==> config.mk <==
export PLATFORM = asap7
export DESIGN_NAME = lcd_bus_sequencer
export DESIGN_NICKNAME = d
export VERILOG_FILES = /design/src/rtl/lcd_pkg.sv /design/src/rtl/lcd_delay_counter.sv /design/src/rtl/lcd_bus_sequencer.sv
export SDC_FILE = /design/constraint.sdc
export NUM_CORES = 1
export LEC_CHECK = 0
export BUFFER_PORTS_ARGS = -buffer_cell BUFx2_ASAP7_75t_R
export CAP_MARGIN = 5
export CORE_ASPECT_RATIO = 1.4
export CORE_UTILIZATION = 60
export CORNER = TC
export DETAILED_ROUTE_END_ITERATION = 16
export GPL_TIMING_DRIVEN = 0
export PLACE_DENSITY = 0.81
export SYNTH_ARGS = -nofsm -noshare
export SYNTH_HDL_FRONTEND = slang
export SYNTH_SLANG_ARGS = --single-unit
==> constraint.sdc <==
# times in ps, capacitances in fF
create_clock -name fpga_clk_i -period 780 [get_ports fpga_clk_i]
set_input_delay 117 -clock fpga_clk_i [delete_from_list [all_inputs] [get_ports fpga_clk_i]]
set_output_delay 117 -clock fpga_clk_i [all_outputs]
set_load 2 [all_outputs]
==> src/rtl/lcd_pkg.sv <==
// Shared types and constants for the character-LCD bus sequencer.
// Latency: none (declarations only).
// Backpressure: not applicable.
package lcd_pkg;

  typedef enum logic [2:0] {
    ST_PWRUP,
    ST_INIT_ISSUE,
    ST_IDLE,
    ST_SETUP,
    ST_PULSE,
    ST_HOLD,
    ST_WAIT
  } lcd_state_t;

  localparam int INIT_LEN = 7;

  // HD44780-style command codes
  localparam logic [7:0] CLR   = 8'h01;
  localparam logic [7:0] HOME  = 8'h02;
  localparam logic [7:0] FSET  = 8'h38;
  localparam logic [7:0] DON   = 8'h0C;
  localparam logic [7:0] EMODE = 8'h06;

  // Any command with no bits set outside the clear/home bits is a slow one.
  localparam logic [7:0] LONG_CMD_MASK = ~(CLR | HOME);

  // Init ROM, entry 0 first: FSET x4, DON, CLR, EMODE.
  localparam logic [INIT_LEN-1:0][7:0] INIT_ROM =
    {EMODE, CLR, DON, FSET, FSET, FSET, FSET};

  // Clear/home style commands need the long settle time.
  function automatic logic is_long_cmd(input logic rs, input logic [7:0] dat);
    return !rs && ((dat & LONG_CMD_MASK) == 8'h00);
  endfunction

  function automatic int max_int(input int a, input int b);
    return (a > b) ? a : b;
  endfunction

endpackage

==> src/rtl/lcd_delay_counter.sv <==
// Loadable down-counter timing every sequencer delay; done while count is 1.
// Latency: a load of N makes done assert N cycles after the load edge.
// Backpressure: none; start overrides any count in progress.
module lcd_delay_counter #(
  parameter int CNT_W = 8
) (
  input  logic             fpga_clk_i,
  input  logic             fpga_reset_i,
  input  logic             start,
  input  logic [CNT_W-1:0] load_val,
  output logic             done,
  output logic             idle
);

  logic [CNT_W-1:0] cnt;

  // Load on start, otherwise count down and park at zero.
  always_ff @(posedge fpga_clk_i or posedge fpga_reset_i) begin
    if (fpga_reset_i) begin
      cnt <= '0;
    end else if (start) begin
      cnt <= load_val;
    end else if (cnt != '0) begin
      cnt <= cnt - 1'b1;
    end
  end

  assign done = (cnt == CNT_W'(1));
  assign idle = (cnt == '0);

endmodule

==> src/rtl/lcd_bus_sequencer.sv <==
// Sequences power-up, the LCD init ROM, then requester bytes onto the LCD bus.
// Latency: accept at edge k -> E high k+1..k+EN, ready again 1+EN+1+wait cycles later.
// Backpressure: cmd_ready_o only in IDLE after init; valid is ignored otherwise.
module lcd_bus_sequencer
  import lcd_pkg::*;
#(
  parameter int EN_PULSE_CYC   = 25,
  parameter int SHORT_WAIT_CYC = 2500,
  parameter int LONG_WAIT_CYC  = 82000,
  parameter int PWRUP_WAIT_CYC = 2000000
) (
  input  logic       fpga_clk_i,
  input  logic       fpga_reset_i,
  input  logic       cmd_valid_i,
  input  logic       cmd_rs_i,
  input  logic [7:0] cmd_data_i,
  output logic       cmd_ready_o,
  output logic       busy_o,
  output logic       init_done_o,
  output logic [7:0] lcd_data_o,
  output logic       lcd_rs_o,
  output logic       lcd_enable_o,
  output logic       lcd_reset_o
);

  localparam int MAX_CYC = max_int(max_int(EN_PULSE_CYC, SHORT_WAIT_CYC),
                                   max_int(LONG_WAIT_CYC, PWRUP_WAIT_CYC));
  localparam int CNT_W   = $clog2(MAX_CYC) + 1;

  lcd_state_t       state, state_nxt;
  logic [2:0]       init_idx;
  logic             cnt_start;
  logic [CNT_W-1:0] cnt_load;
  logic             cnt_done;
  logic             cnt_idle;
  logic             dat_ld;
  logic [7:0]       dat_nxt;
  logic             rs_nxt;
  logic             idx_inc;
  logic             done_set;

  lcd_delay_counter #(
    .CNT_W (CNT_W)
  ) u_delay (
    .fpga_clk_i   (fpga_clk_i),
    .fpga_reset_i (fpga_reset_i),
    .start        (cnt_start),
    .load_val     (cnt_load),
    .done         (cnt_done),
    .idle         (cnt_idle)
  );

  // State register; reset parks in PWRUP so the whole bring-up replays.
  always_ff @(posedge fpga_clk_i or posedge fpga_reset_i) begin
    if (fpga_reset_i) begin
      state <= ST_PWRUP;
    end else begin
      state <= state_nxt;
    end
  end

  // Next state, counter loads, bus loads and state-decoded outputs.
  always_comb begin
    state_nxt    = state;
    cnt_start    = 1'b0;
    cnt_load     = '0;
    dat_ld       = 1'b0;
    dat_nxt      = lcd_data_o;
    rs_nxt       = lcd_rs_o;
    idx_inc      = 1'b0;
    done_set     = 1'b0;
    cmd_ready_o  = 1'b0;
    busy_o       = 1'b1;
    lcd_enable_o = 1'b0;
    lcd_reset_o  = 1'b0;

    case (state)
      ST_PWRUP: begin
        lcd_reset_o = 1'b1;
        // The first PWRUP cycle arms the counter, so load one less.
        if (cnt_idle) begin
          cnt_start = 1'b1;
          cnt_load  = CNT_W'(PWRUP_WAIT_CYC - 1);
        end else if (cnt_done) begin
          state_nxt = ST_INIT_ISSUE;
        end
      end
      ST_INIT_ISSUE: begin
        dat_ld    = 1'b1;
        dat_nxt   = INIT_ROM[init_idx];
        rs_nxt    = 1'b0;
        state_nxt = ST_SETUP;
      end
      ST_IDLE: begin
        busy_o      = 1'b0;
        cmd_ready_o = init_done_o;
        if (cmd_valid_i && init_done_o) begin
          dat_ld    = 1'b1;
          dat_nxt   = cmd_data_i;
          rs_nxt    = cmd_rs_i;
          state_nxt = ST_SETUP;
        end
      end
      ST_SETUP: begin
        cnt_start = 1'b1;
        cnt_load  = CNT_W'(EN_PULSE_CYC);
        state_nxt = ST_PULSE;
      end
      ST_PULSE: begin
        lcd_enable_o = 1'b1;
        if (cnt_done) begin
          state_nxt = ST_HOLD;
        end
      end
      ST_HOLD: begin
        cnt_start = 1'b1;
        cnt_load  = is_long_cmd(lcd_rs_o, lcd_data_o) ? CNT_W'(LONG_WAIT_CYC)
                                                      : CNT_W'(SHORT_WAIT_CYC);
        state_nxt = ST_WAIT;
      end
      ST_WAIT: begin
        if (cnt_done) begin
          if (init_done_o) begin
            state_nxt = ST_IDLE;
          end else if (init_idx < 3'(INIT_LEN - 1)) begin
            idx_inc   = 1'b1;
            state_nxt = ST_INIT_ISSUE;
          end else begin
            done_set  = 1'b1;
            state_nxt = ST_IDLE;
          end
        end
      end
      default: begin
        state_nxt = ST_PWRUP;
      end
    endcase
  end

  // Bus registers: loaded only when a byte is launched, held otherwise.
  always_ff @(posedge fpga_clk_i or posedge fpga_reset_i) begin
    if (fpga_reset_i) begin
      lcd_data_o <= 8'h00;
      lcd_rs_o   <= 1'b0;
    end else if (dat_ld) begin
      lcd_data_o <= dat_nxt;
      lcd_rs_o   <= rs_nxt;
    end
  end

  // Init ROM pointer and sticky init-complete flag.
  always_ff @(posedge fpga_clk_i or posedge fpga_reset_i) begin
    if (fpga_reset_i) begin
      init_idx    <= 3'd0;
      init_done_o <= 1'b0;
    end else begin
      if (idx_inc) begin
        init_idx <= init_idx + 3'd1;
      end
      if (done_set) begin
        init_done_o <= 1'b1;
      end
    end
  end

endmodule

==> reports/results.md, run 1 <==
| Result | Value |
| --- | --- |
| Most used standard cell by instance count after synthesis | DFFASRHQNx1_ASAP7_75t_R |
| Portion of the clock cycle consumed by the worst path in the final layout | 0.546 |
| Proportion of register bits with asynchronous set or reset after synthesis | 1.00 |
| Floorplan die width | 8.48 um |
| Share of synthesized cell area in full adder, half adder and majority cells | 0 |
| Synthesized-area fraction occupied by ao, oa, aoi and oai cells | 0.193 |
| Initial core utilization | 0.615 |
| Count of routing violations after the opening detailed-route iteration | 40 |
| Cell with the biggest individual delay on the critical path | DFFASRHQNx1_ASAP7_75t_R |
| Nets | 330 |
| Worst hold path stage count | 1 |
| Total setup buffers inserted after CTS | 0 |
| Worst Slack Setup Final | 354 ps |
| Reg power frac | 0.471 |
| Count of inserted antenna diode cells | 0 |
| FILL cells | 317 |
| Highest ir drop seen on vdd | 0.000616 V |
| Placement-stage worst setup slack | 419 ps |
| Count of instances resized after the clock tree is built | 0 |
| Worst r2r dst | u_delay.cnt[3]$_DFFE_PP0P_ |
| Share of the core filled with cells in the final layout | 0.730 |
| Setup repair after global routing missed its margin | false |
| Simple-gate portion of the synthesized area | 0.263 |
| Max Fclk | 2350 MHz |
| Overflow left after global routing | 0 |
| Cell leakage power | 38.8 nW |
| WL final | 635 um |
| Switching Share | 0.286 |
| Cell chain of the critical path | BUFx8 > INVx5 > AND3x1 > BUFx2 > AND2x2 > BUFx2 |
| Prevailing post-synth register cell | DFFASRHQNx1_ASAP7_75t_R |
| Total power | 0.0781 mW |
| Remaining routing DRC violations | 0 |
| Skew-Pair Late Insertion Delay | 54 ps |
| Vias after detailed routing | 2440 |
| Xor/xnor share of the synthesized area | 0.0641 |
| Number of max-slew violations in the final report | 0 |
| Quantity of I/O buffers inserted on ports | 25 |
| Highest net fanout along the worst path | 10 |
| Critical Setup Path Class | flip-flop to primary output |
| Final setup skew | 5.27 ps |
| Dominant cells by area after synthesis | DFFASRHQNx1_ASAP7_75t_R, AND2x2_ASAP7_75t_R, AOI21x1_ASAP7_75t_R |
| Final ANT Viol Nets | 0 |
| Logic gate share of total power | 0.052 |
| Arrival time worst endpoint | 309 ps |
| Power density relative to cell area | 1870 mW/mm^2 |
| Clock transition time at the flip-flop clock pins of the worst setup and hold paths | 37 ps |
| First-pass detailed-route iteration total | 3 |
| Class of the tightest hold or removal check | flip-flop to flip-flop |
| Via count of the first global-routing pass | 2351 |
| Most area-hungry cell type in the Yosys netlist | DFFASRHQNx1_ASAP7_75t_R |
| Delay contributed by the slowest stage of the critical path | 74 ps |
| Top cell types by occurrence after synthesis | DFFASRHQNx1_ASAP7_75t_R, INVx1_ASAP7_75t_R, AND2x2_ASAP7_75t_R |
| CP dominant cell by count | BUFx2_ASAP7_75t_R |
| Largest net degree at the start of global routing | 39 |
| Tot GR Track Use | 0.0910 |
| Setup total negative slack | 0 ps |
| Post-synthesis sequential element count | 38 |
| Number of placed I/O pins | 26 |
| Total number of clock tree sinks | 38 |
| Final setup vio count | 0 |
| Cell Area, Synth | 35.2 um^2 |
| Net switching power of the design | 0.0223 mW |
| Die height | 11.1 um |
| Hold Path Origin | lcd_data_o[0]$_DFFE_PP0P_ |
| Number of buffers added by the clock tree synthesis step | 5 |
| Critical path buffers and inverters | 4 |
| Reg2reg setup slack | 471 ps |
| Number of violations of the max-capacitance limit | 0 |
| Depth of the CTS H-tree | 2 |
| CTS tree | built |
| Post-CTS Hold Fix Bufs | 0 |
| Proportion of netlist area held by the largest area contributor | 0.409 |
| Layout cell share with drive strength beyond 1 | 0.339 |
| Post-detail-place hpwl | 491 um |
| End of the worst hold path | lcd_data_o[0]$_DFFE_PP0P_ |
| Startpoint of the worst-slack reg-to-reg timing path | u_delay.cnt[0]$_DFFE_PP0P_ |
| Top cell family by delay on the critical path | buffers and inverters |
| WL/cell | 1.65 um |
| Placeable Area | 57.3 um^2 |
| Synth unique cells | 37 |
| Measured slew at the worst slew-check pin | 97.6 ps |
| Signed area change from the synthesized netlist to the final layout | 18.6% |
| Number of endpoints with negative hold slack in the final report | 0 |
| Die ar. | 93.8 um^2 |
| Required time of the critical path | 663 ps |
| Clock root buffer | BUFx2_ASAP7_75t_R |
| Maximum root-to-sink buffer count | 2 |
| Number of cells produced by synthesis | 248 |
| Depth of the worst register-to-register path | 7 |
| Std cell rows | 33 |
| CP startpoint kind | flip-flop |
| Max-slew headroom at the worst pin | 0.695 |
| Combinational family with the most area after synthesis | simple AND/OR/NAND/NOR gates |
| Clock share of power | 0.476 |
| Portion of the post-synthesis area used by sequential elements | 0.409 |
| RePlAce Congestion | 0.537 |
| Global-route wire length before repair | 1080 um |
| Internal power | 0.0558 mW |
| Post-route minimum period | 426 ps |
| Run status | complete, no violations |
| Critical Path End Type | primary output |
| Yosys warns | 1 |
| Average size of a mapped cell | 0.142 um^2 |
| Via density per instance | 6.34 |
per-layer routing:
metal	global-route usage	part of all wire	up-vias	routed length [um]
M6	0	0	0	0
M5	0.0258	0.028	0	18
M1	-	-	958	-
M4	0.0238	0.068	21	43
M2	0.180	0.32	1347	204
M3	0.210	0.58	114	368
M7	0	0	-	0
worst max path at each step:
stage,cells after the start,slack (ps),from,endpoint
after floorplan,5,452,state[1]$_DFFE_PP0P_,cmd_ready_o
after global placement,6,421,state[1]$_DFFE_PP0P_,cmd_ready_o
after detailed placement,6,419,state[1]$_DFFE_PP0P_,cmd_ready_o
after CTS,6,353,state[1]$_DFFE_PP0P_,cmd_ready_o
after global routing,6,341,state[1]$_DFFE_PP0P_,cmd_ready_o
final,6,354,state[1]$_DFFE_PP0P_,cmd_ready_o
stage by stage:
| step | hold slack (ps) | std cells | area, um^2 |
|---|---|---|---|
| 2_1_floorplan | 56.2 | 285 | 36.9 |
| 3_3_place_gp | 58.3 | 376 | 40.6 |
| 3_5_place_dp | 60.9 | 376 | 40.6 |
| 4_1_cts | 58.7 | 384 | 41.5 |
| 5_1_grt | 59.8 | 385 | 41.8 |
| 6_report | 58.0 | 385 | 41.8 |
logic make-up (layout without fill, tap and decap cells):
logic type,after synthesis,count (layout)
buffers and inverters,37,71
AND/OR/NAND/NOR,95,95
other,1,38
XOR/XNOR,14,14
flip-flops,38,38
AO/OA/AOI/OAI,63,63
power by group through the flow:
stage	sequential [mW]	clock [mW]	combinational, mW
3_5_place_dp	0.0383	0	0.00348
2_1_floorplan	0.0383	0	0.00225
4_1_cts	0.0369	0.0374	0.00348
3_3_place_gp	0.0383	0	0.00347
6_report	0.0368	0.0372	0.00410
5_1_grt	0.0368	0.0389	0.00444
cell type report:
class,instances,area (um^2),area share
multi-input cells,172,18.3,0.439
clock buffers,7,0.773,0.0185
well taps,66,1.92,0.0461
plain buffers,10,1.21,0.0290
flip-flops and latches,38,14.4,0.345
inverters,27,1.27,0.0304
repair buffers,26,2.14,0.0513
clock inverters,1,0.0729,0.00174
tie cells,38,1.66,0.0398
worst register-to-register path, stage delays in order, from the launching register on:
cell and delay [ps]:
DFFASRHQNx1_ASAP7_75t_R 89, AND4x1_ASAP7_75t_R 44, BUFx6f_ASAP7_75t_R 23, AND4x1_ASAP7_75t_R 35
BUFx6f_ASAP7_75t_R 25, AND4x2_ASAP7_75t_R 38, AO32x1_ASAP7_75t_R 26, OR3x2_ASAP7_75t_R 18
registers in the layout, indices dropped and copies added, names as in the netlist:
name and count:
init_done_o 1, init_idx 3, lcd_data_o 8, lcd_rs_o 1
state 3, u_delay.cnt 22
cell usage in the layout (no fill, tap or decap), drive strengths merged:
master,instances
NAND2,14
AND2,23
OR5,2
OA211,2
AO22,1
DFFASRHQN,38
AO21,22
AOI211,3
AND4,13
OR4,4
AOI21,17
NOR3,1
NOR2,4
AO222,1
OR2,2
AO32,2
TIEHI,38
XNOR2,11
AND3,21
OAI21,4
XOR2,3
OA21,11
AND5,2
OR3,7
INV,28
NAND3,2
BUF,43
No activity file was read; power rests on OpenSTA's default activity.
==> inputs of run 2 (changes only) <==
- CORE_UTILIZATION: 60 -> 59
- PLACE_DENSITY: 0.81 -> 0.8
- clock period: 780 -> 430 ps (I/O delays scaled with it)
==> reports/results.md, run 2 (synthesis gave the netlist of run 1 again) <==
| Result | Value | Change |
| --- | --- | --- |
| Final design instance area without fill | 41.8 um^2 | about the same |
| Clock root buffer | BUFx2_ASAP7_75t_R |  |
| Count of routing violations after the opening detailed-route iteration | 61 | +53% |
| Remaining routing DRC violations | 0 | unchanged |
| Post-CTS Hold Fix Bufs | 0 | unchanged |
| Number of endpoints with negative hold slack in the final report | 0 | unchanged |
| Worst r2r dst | u_delay.cnt[1]$_DFFE_PP0P_ |  |
| Fraction of M4 tracks used by global routing | 0.0200 | -0.00378 |
| Commonest cells after routing, fill and taps aside | DFFASRHQNx1_ASAP7_75t_R, TIEHIx1_ASAP7_75t_R, BUFx2_ASAP7_75t_R, INVx1_ASAP7_75t_R, AND2x2_ASAP7_75t_R |  |
| Depth of the CTS H-tree | 2 | unchanged |
| Delay contributed by the slowest stage of the critical path | 74 ps | about the same |
| Worst Slack Setup Final | 56.7 ps | -297 ps |
| RePlAce Congestion | 0.538 | +0.19% |
| Tot GR Track Use | 0.0883 | -0.00271 |
| Via count of the first global-routing pass | 2359 | +0.34% |
| Skew-Pair Late Insertion Delay | 53 ps | about the same |
| Top reg by flops | u_delay.cnt |  |
| Placeable Area | 57.7 um^2 | +0.84% |
| Cell Area, Placed | 41.0 um^2 | +0.86% |
| Via density per instance | 6.49 | +2.4% |
| Flip-flop count of the largest register, all copies and words added | 22 | unchanged |
| Cell with the biggest individual delay on the critical path | DFFASRHQNx1_ASAP7_75t_R |  |
| First-pass detailed-route iteration total | 3 | unchanged |
| Cell leakage power | 38.7 nW | -0.26% |
| Total number of clock tree sinks | 38 | unchanged |
| Share of the core filled with cells in the final layout | 0.723 | -0.00633 |
| Setup repair after global routing missed its margin | false |  |
| Number of placed I/O pins | 26 | unchanged |
| Final setup skew | 5.67 ps | +0.399 ps |
| Nets | 331 | +0.30% |
| Post-detail-place hpwl | 495 um | +0.71% |
| Global-route layer with the greatest usage | M3 |  |
| Required time of the critical path | 366 ps | -298 ps |
| Critical Setup Path Class | flip-flop to primary output |  |
| Power density relative to cell area | 3330 mW/mm^2 | +78% |
| Initial core utilization | 0.610 | -0.00513 |
| Maximum root-to-sink buffer count | 2 | unchanged |
| Count of instances resized after the clock tree is built | 0 | unchanged |
| Number of violations of the max-capacitance limit | 0 | unchanged |
| Final ANT Viol Nets | 0 | unchanged |
| Number of cells after detailed placement | 378 | +0.53% |
| Global-route wire length before repair | 1060 um | -1.1% |
| Vias after detailed routing | 2506 | +2.7% |
| Signed area change from the synthesized netlist to the final layout | 18.5% | about the same |
| CP startpoint kind | flip-flop |  |
| Portion of the clock cycle consumed by the worst path in the final layout | 0.868 |  |
| Count of inserted antenna diode cells | 0 | unchanged |
| Largest net degree at the start of global routing | 17 | -56% |
| CP dominant cell by count | BUFx2_ASAP7_75t_R |  |
| Reg2reg setup slack | 123 ps | -348 ps |
| Highest ir drop seen on vdd | 0.00129 V | +110% |
| Total power | 0.139 mW | +78% |
| WL/cell | 1.64 um | -0.57% |
| Floorplan die width | 8.53 um | +0.64% |
| M2 usage in global routing | 0.175 | -0.00477 |
| Global Route M3 Usage | 0.204 | -0.00648 |
| Run status | complete, no violations |  |
| Depth of the worst register-to-register path | 7 | unchanged |
| Cell chain of the critical path | BUFx8 > INVx5 > AND3x1 > BUFx2 > AND2x2 > BUFx2 |  |
| Quantity of I/O buffers inserted on ports | 25 | unchanged |
| Max Fclk | 2680 MHz |  |
| Largest registers in the final layout | u_delay.cnt (22), lcd_data_o (8) |  |
| Arrival time worst endpoint | 309 ps | about the same |
| Highest net fanout along the worst path | 10 | unchanged |
| Critical Path End Type | primary output |  |
| Post-route minimum period | 373 ps |  |
| Layout cell share with drive strength beyond 1 | 0.338 | -0.00106 |
| Max-slew headroom at the worst pin | 0.688 | -0.00664 |
| Placement-stage worst setup slack | 123 ps | -296 ps |
| Post-Route Hold Slack | 24.6 ps | -33.4 ps |
| CTS tree | built |  |
| Final Non-Filler Cells | 386 | +0.26% |
| Die ar. | 95.1 um^2 | +1.3% |
| Setup total negative slack | 0 ps | unchanged |
| Measured slew at the worst slew-check pin | 99.8 ps | +2.13 ps |
| Startpoint of the worst-slack reg-to-reg timing path | u_delay.cnt[0]$_DFFE_PP0P_ |  |
| Class of the tightest hold or removal check | input port to asynchronous set/reset pin |  |
| Overflow left after global routing | 0 | unchanged |
| Die height | 11.1 um | +0.68% |
| WL final | 633 um | -0.31% |
| Std cell rows | 33 | unchanged |
| Final setup vio count | 0 | unchanged |
| Number of max-slew violations in the final report | 0 | unchanged |
| Total setup buffers inserted after CTS | 0 | unchanged |
| Number of buffers added by the clock tree synthesis step | 5 | unchanged |
| Clock transition time at the flip-flop clock pins of the worst setup and hold paths | 36 ps | about the same |
## run 2: cell count changes in the layout (fill, tap and decap cells not counted)
cell                 delta
BUFx8_ASAP7_75t_R       +1
INVx1_ASAP7_75t_R       +1
BUFx2_ASAP7_75t_R       +1
BUFx16f_ASAP7_75t_R     -1
BUFx6f_ASAP7_75t_R      +1
INVx3_ASAP7_75t_R       -1
INVx2_ASAP7_75t_R       -1
## run 2: final cells by class
type | instances | area [um^2]
Multi-Input combinational cell | 172 | 18.3
Fill cell | 325 | 16.0
Sequential cell | 38 | 14.4
Timing Repair Buffer | 27 | 2.17
Tap cell | 66 | 1.92
Tie cell | 38 | 1.66
Inverter | 27 | 1.25
Buffer | 10 | 1.21
Clock buffer | 8 | 0.816
## run 2: where the power goes
group	switching (mW)	internal, mW
Sequential	0	0.0668
Clock	0.0331	0.0315
Combinational	0.00522	0.00218
## run 2: critical path, delay by kind of cell, from the launching register on
kind | cells | cell delay [ps]
buffers and inverters | 4 | 113
flip-flops | 1 | 74
AND/OR/NAND/NOR | 2 | 64
## run 2: worst max path at each step
stage | cells past startpoint | startpoint | slack, ps | to
final | 6 | state[1]$_DFFE_PP0P_ | 57 | cmd_ready_o
after global routing | 6 | state[1]$_DFFE_PP0P_ | 44 | cmd_ready_o
after CTS | 6 | state[1]$_DFFE_PP0P_ | 57 | cmd_ready_o
after detailed placement | 6 | state[1]$_DFFE_PP0P_ | 123 | cmd_ready_o
after global placement | 6 | state[1]$_DFFE_PP0P_ | 123 | cmd_ready_o
after floorplan | 7 | u_delay.cnt[0]$_DFFE_PP0P_ | 142 | u_delay.cnt[3]$_DFFE_PP0P_
## run 2: per-layer routing
| layer | wire length (um) | up-vias |
|---|---|---|
| M5 | 19 | 0 |
| M6 | 0 | 0 |
| M1 | - | 962 |
| M3 | 371 | 108 |
| M7 | 0 | - |
| M4 | 41 | 27 |
| M2 | 200 | 1409 |
==> inputs of run 3 (changes only) <==
- CORE_UTILIZATION: 59 -> 40
- PLACE_DENSITY: 0.8 -> 0.58
==> reports/results.md, run 3 (synthesis gave the netlist of run 1 again) <==
| Result | Value | Change |
| --- | --- | --- |
| Worst Slack Setup Final | 54.4 ps | -2.34 ps |
| Floorplan die width | 9.93 um | +16% |
| Via count of the first global-routing pass | 2415 | +2.4% |
| Skew-Pair Late Insertion Delay | 57 ps | +4 ps |
| Number of violations of the max-capacitance limit | 0 | unchanged |
| Number of endpoints with negative hold slack in the final report | 0 | unchanged |
| Arrival time worst endpoint | 311 ps | +2 ps |
| Overflow left after global routing | 0 | unchanged |
| Die ar. | 130 um^2 | +37% |
| Delay contributed by the slowest stage of the critical path | 72 ps | -2 ps |
| Global-route wire length before repair | 1140 um | +6.9% |
| CP startpoint kind | flip-flop |  |
| CP dominant cell by count | BUFx2_ASAP7_75t_R |  |
| Critical path buffers and inverters | 4 | unchanged |
| Post-Route Hold Slack | 14.5 ps | -10.1 ps |
| WL/cell | 1.73 um | +5.8% |
| Initial core utilization | 0.414 | -0.196 |
| WL final | 692 um | +9.3% |
| Number of buffers added by the clock tree synthesis step | 5 | unchanged |
| First-pass detailed-route iteration total | 3 | unchanged |
| Quantity of I/O buffers inserted on ports | 25 | unchanged |
| Die height | 13.1 um | +18% |
| Total power | 0.151 mW | +9.0% |
| Total setup buffers inserted after CTS | 0 | unchanged |
| Vias after detailed routing | 2459 | -1.9% |
| Setup total negative slack | 0 ps | unchanged |
| Count of instances resized after the clock tree is built | 0 | unchanged |
| Measured slew at the worst slew-check pin | 101 ps | +1.72 ps |
| Signed area change from the synthesized netlist to the final layout | 20.1% |  |
| CTS tree | built |  |
| Remaining routing DRC violations | 0 | unchanged |
| Required time of the critical path | 366 ps | about the same |
| Top reg by flops | u_delay.cnt |  |
| Total number of clock tree sinks | 38 | unchanged |
| Tot GR Track Use | 0.0695 | -0.0188 |
| Fraction of M4 tracks used by global routing | 0.0197 | -0.000346 |
| Reg2reg setup slack | 122 ps | about the same |
| M2 usage in global routing | 0.130 | -0.0456 |
| Post-detail-place hpwl | 527 um | +6.5% |
| Setup repair after global routing missed its margin | false |  |
| Share of the core filled with cells in the final layout | 0.497 | -0.226 |
| Critical path launch point | state[1]$_DFFE_PP0P_ |  |
| Nets | 330 | -0.30% |
| Final ANT Viol Nets | 0 | unchanged |
| Startpoint of the worst-slack reg-to-reg timing path | u_delay.cnt[0]$_DFFE_PP0P_ |  |
| Post-CTS Hold Fix Bufs | 0 | unchanged |
| Placement-stage worst setup slack | 119 ps | -4.29 ps |
| Top cell family by delay on the critical path | buffers and inverters |  |
| Run status | complete, no violations |  |
| Std cell rows | 40 | +21% |
| Number of placed I/O pins | 26 | unchanged |
| FILL cells | 494 | +52% |
| Cell with the biggest individual delay on the critical path | DFFASRHQNx1_ASAP7_75t_R |  |
| RePlAce Congestion | 0.557 | +3.5% |
| Power density relative to cell area | 3580 mW/mm^2 | +7.5% |
| Final setup skew | 3.59 ps | -2.09 ps |
| Count of routing violations after the opening detailed-route iteration | 51 | -16% |
| Number of max-slew violations in the final report | 0 | unchanged |
| Max Fclk | 2660 MHz | -0.62% |
| Placeable Area | 85.1 um^2 | +47% |
| Class of the tightest hold or removal check | input port to asynchronous set/reset pin |  |
| Flip-flop count of the largest register, all copies and words added | 22 | unchanged |
| Highest ir drop seen on vdd | 0.00200 V | +55% |
| Global-route layer with the greatest usage | M3 |  |
| Critical Path End Type | primary output |  |
| Maximum root-to-sink buffer count | 2 | unchanged |
| Highest net fanout along the worst path | 10 | unchanged |
| Final setup vio count | 0 | unchanged |
| Clock root buffer | BUFx4_ASAP7_75t_R |  |
| Global Route M3 Usage | 0.163 | -0.0402 |
| Cell chain of the critical path | BUFx8 > INVx5 > AND3x1 > BUFx2 > AND2x2 > BUFx2 |  |
| Clock transition time at the flip-flop clock pins of the worst setup and hold paths | 24 ps | -12 ps |
| Count of inserted antenna diode cells | 0 | unchanged |
| Portion of the clock cycle consumed by the worst path in the final layout | 0.873 | +0.00543 |
| Critical Setup Path Class | flip-flop to primary output |  |
| Layout cell share with drive strength beyond 1 | 0.339 | +0.00106 |
| Via density per instance | 6.16 | -5.1% |
| Largest registers in the final layout | u_delay.cnt (22), lcd_data_o (8) |  |
| Commonest cells after routing, fill and taps aside | DFFASRHQNx1_ASAP7_75t_R, TIEHIx1_ASAP7_75t_R, BUFx2_ASAP7_75t_R, INVx1_ASAP7_75t_R, AND2x2_ASAP7_75t_R |  |
| Max-slew headroom at the worst pin | 0.683 | -0.00539 |
| Cell leakage power | 39.0 nW | +0.81% |
| Depth of the CTS H-tree | 2 | unchanged |
| Largest net degree at the start of global routing | 27 | +10 |
| Post-route minimum period | 376 ps | +2.34 ps |
[run 3: power by group]
part / total, mW / internal, mW / switching, mW
clock: 0.0769 / 0.0396 / 0.0373
combinational: 0.00740 / 0.00218 / 0.00519
sequential: 0.0671 / 0.0671 / 0
total: 0.151 / 0.109 / 0.0425
[run 3: cell type report]
class | count | area, um^2 | area share
multi-input cells | 172 | 18.3 | 0.433
flip-flops and latches | 38 | 14.4 | 0.340
well taps | 80 | 2.33 | 0.0551
repair buffers | 26 | 2.14 | 0.0506
tie cells | 38 | 1.66 | 0.0393
inverters | 27 | 1.27 | 0.0300
plain buffers | 10 | 1.21 | 0.0286
clock buffers | 7 | 0.889 | 0.0210
clock inverters | 1 | 0.0875 | 0.00207
[run 3: layer usage]
metal | vias up | routed length [um]
M6 | 0 | 0
M3 | 78 | 393
M1 | 959 | -
M7 | - | 0
M2 | 1398 | 245
M5 | 0 | 24
M4 | 24 | 29
[run 3: metrics by stage]
stage               cell area (um^2)  cells
floorplan                       36.9    285
global placement                41.0    390
detailed placement              41.3    391
CTS                             42.3    399
global route                    42.3    399
finish                          42.3    399
[run 3: worst paths after layout]
check / cells after the start / end
setup / recovery: 6 / cmd_ready_o
hold / removal: 2 / u_delay.cnt[11]$_DFFE_PP0P_
setup reg to reg: 7 / u_delay.cnt[3]$_DFFE_PP0P_
hold reg to reg: 1 / lcd_data_o[0]$_DFFE_PP0P_
max in group asynchronous: 3 / u_delay.cnt[21]$_DFFE_PP0P_
min in group fpga_clk_i: 3 / lcd_data_o[6]$_DFFE_PP0P_
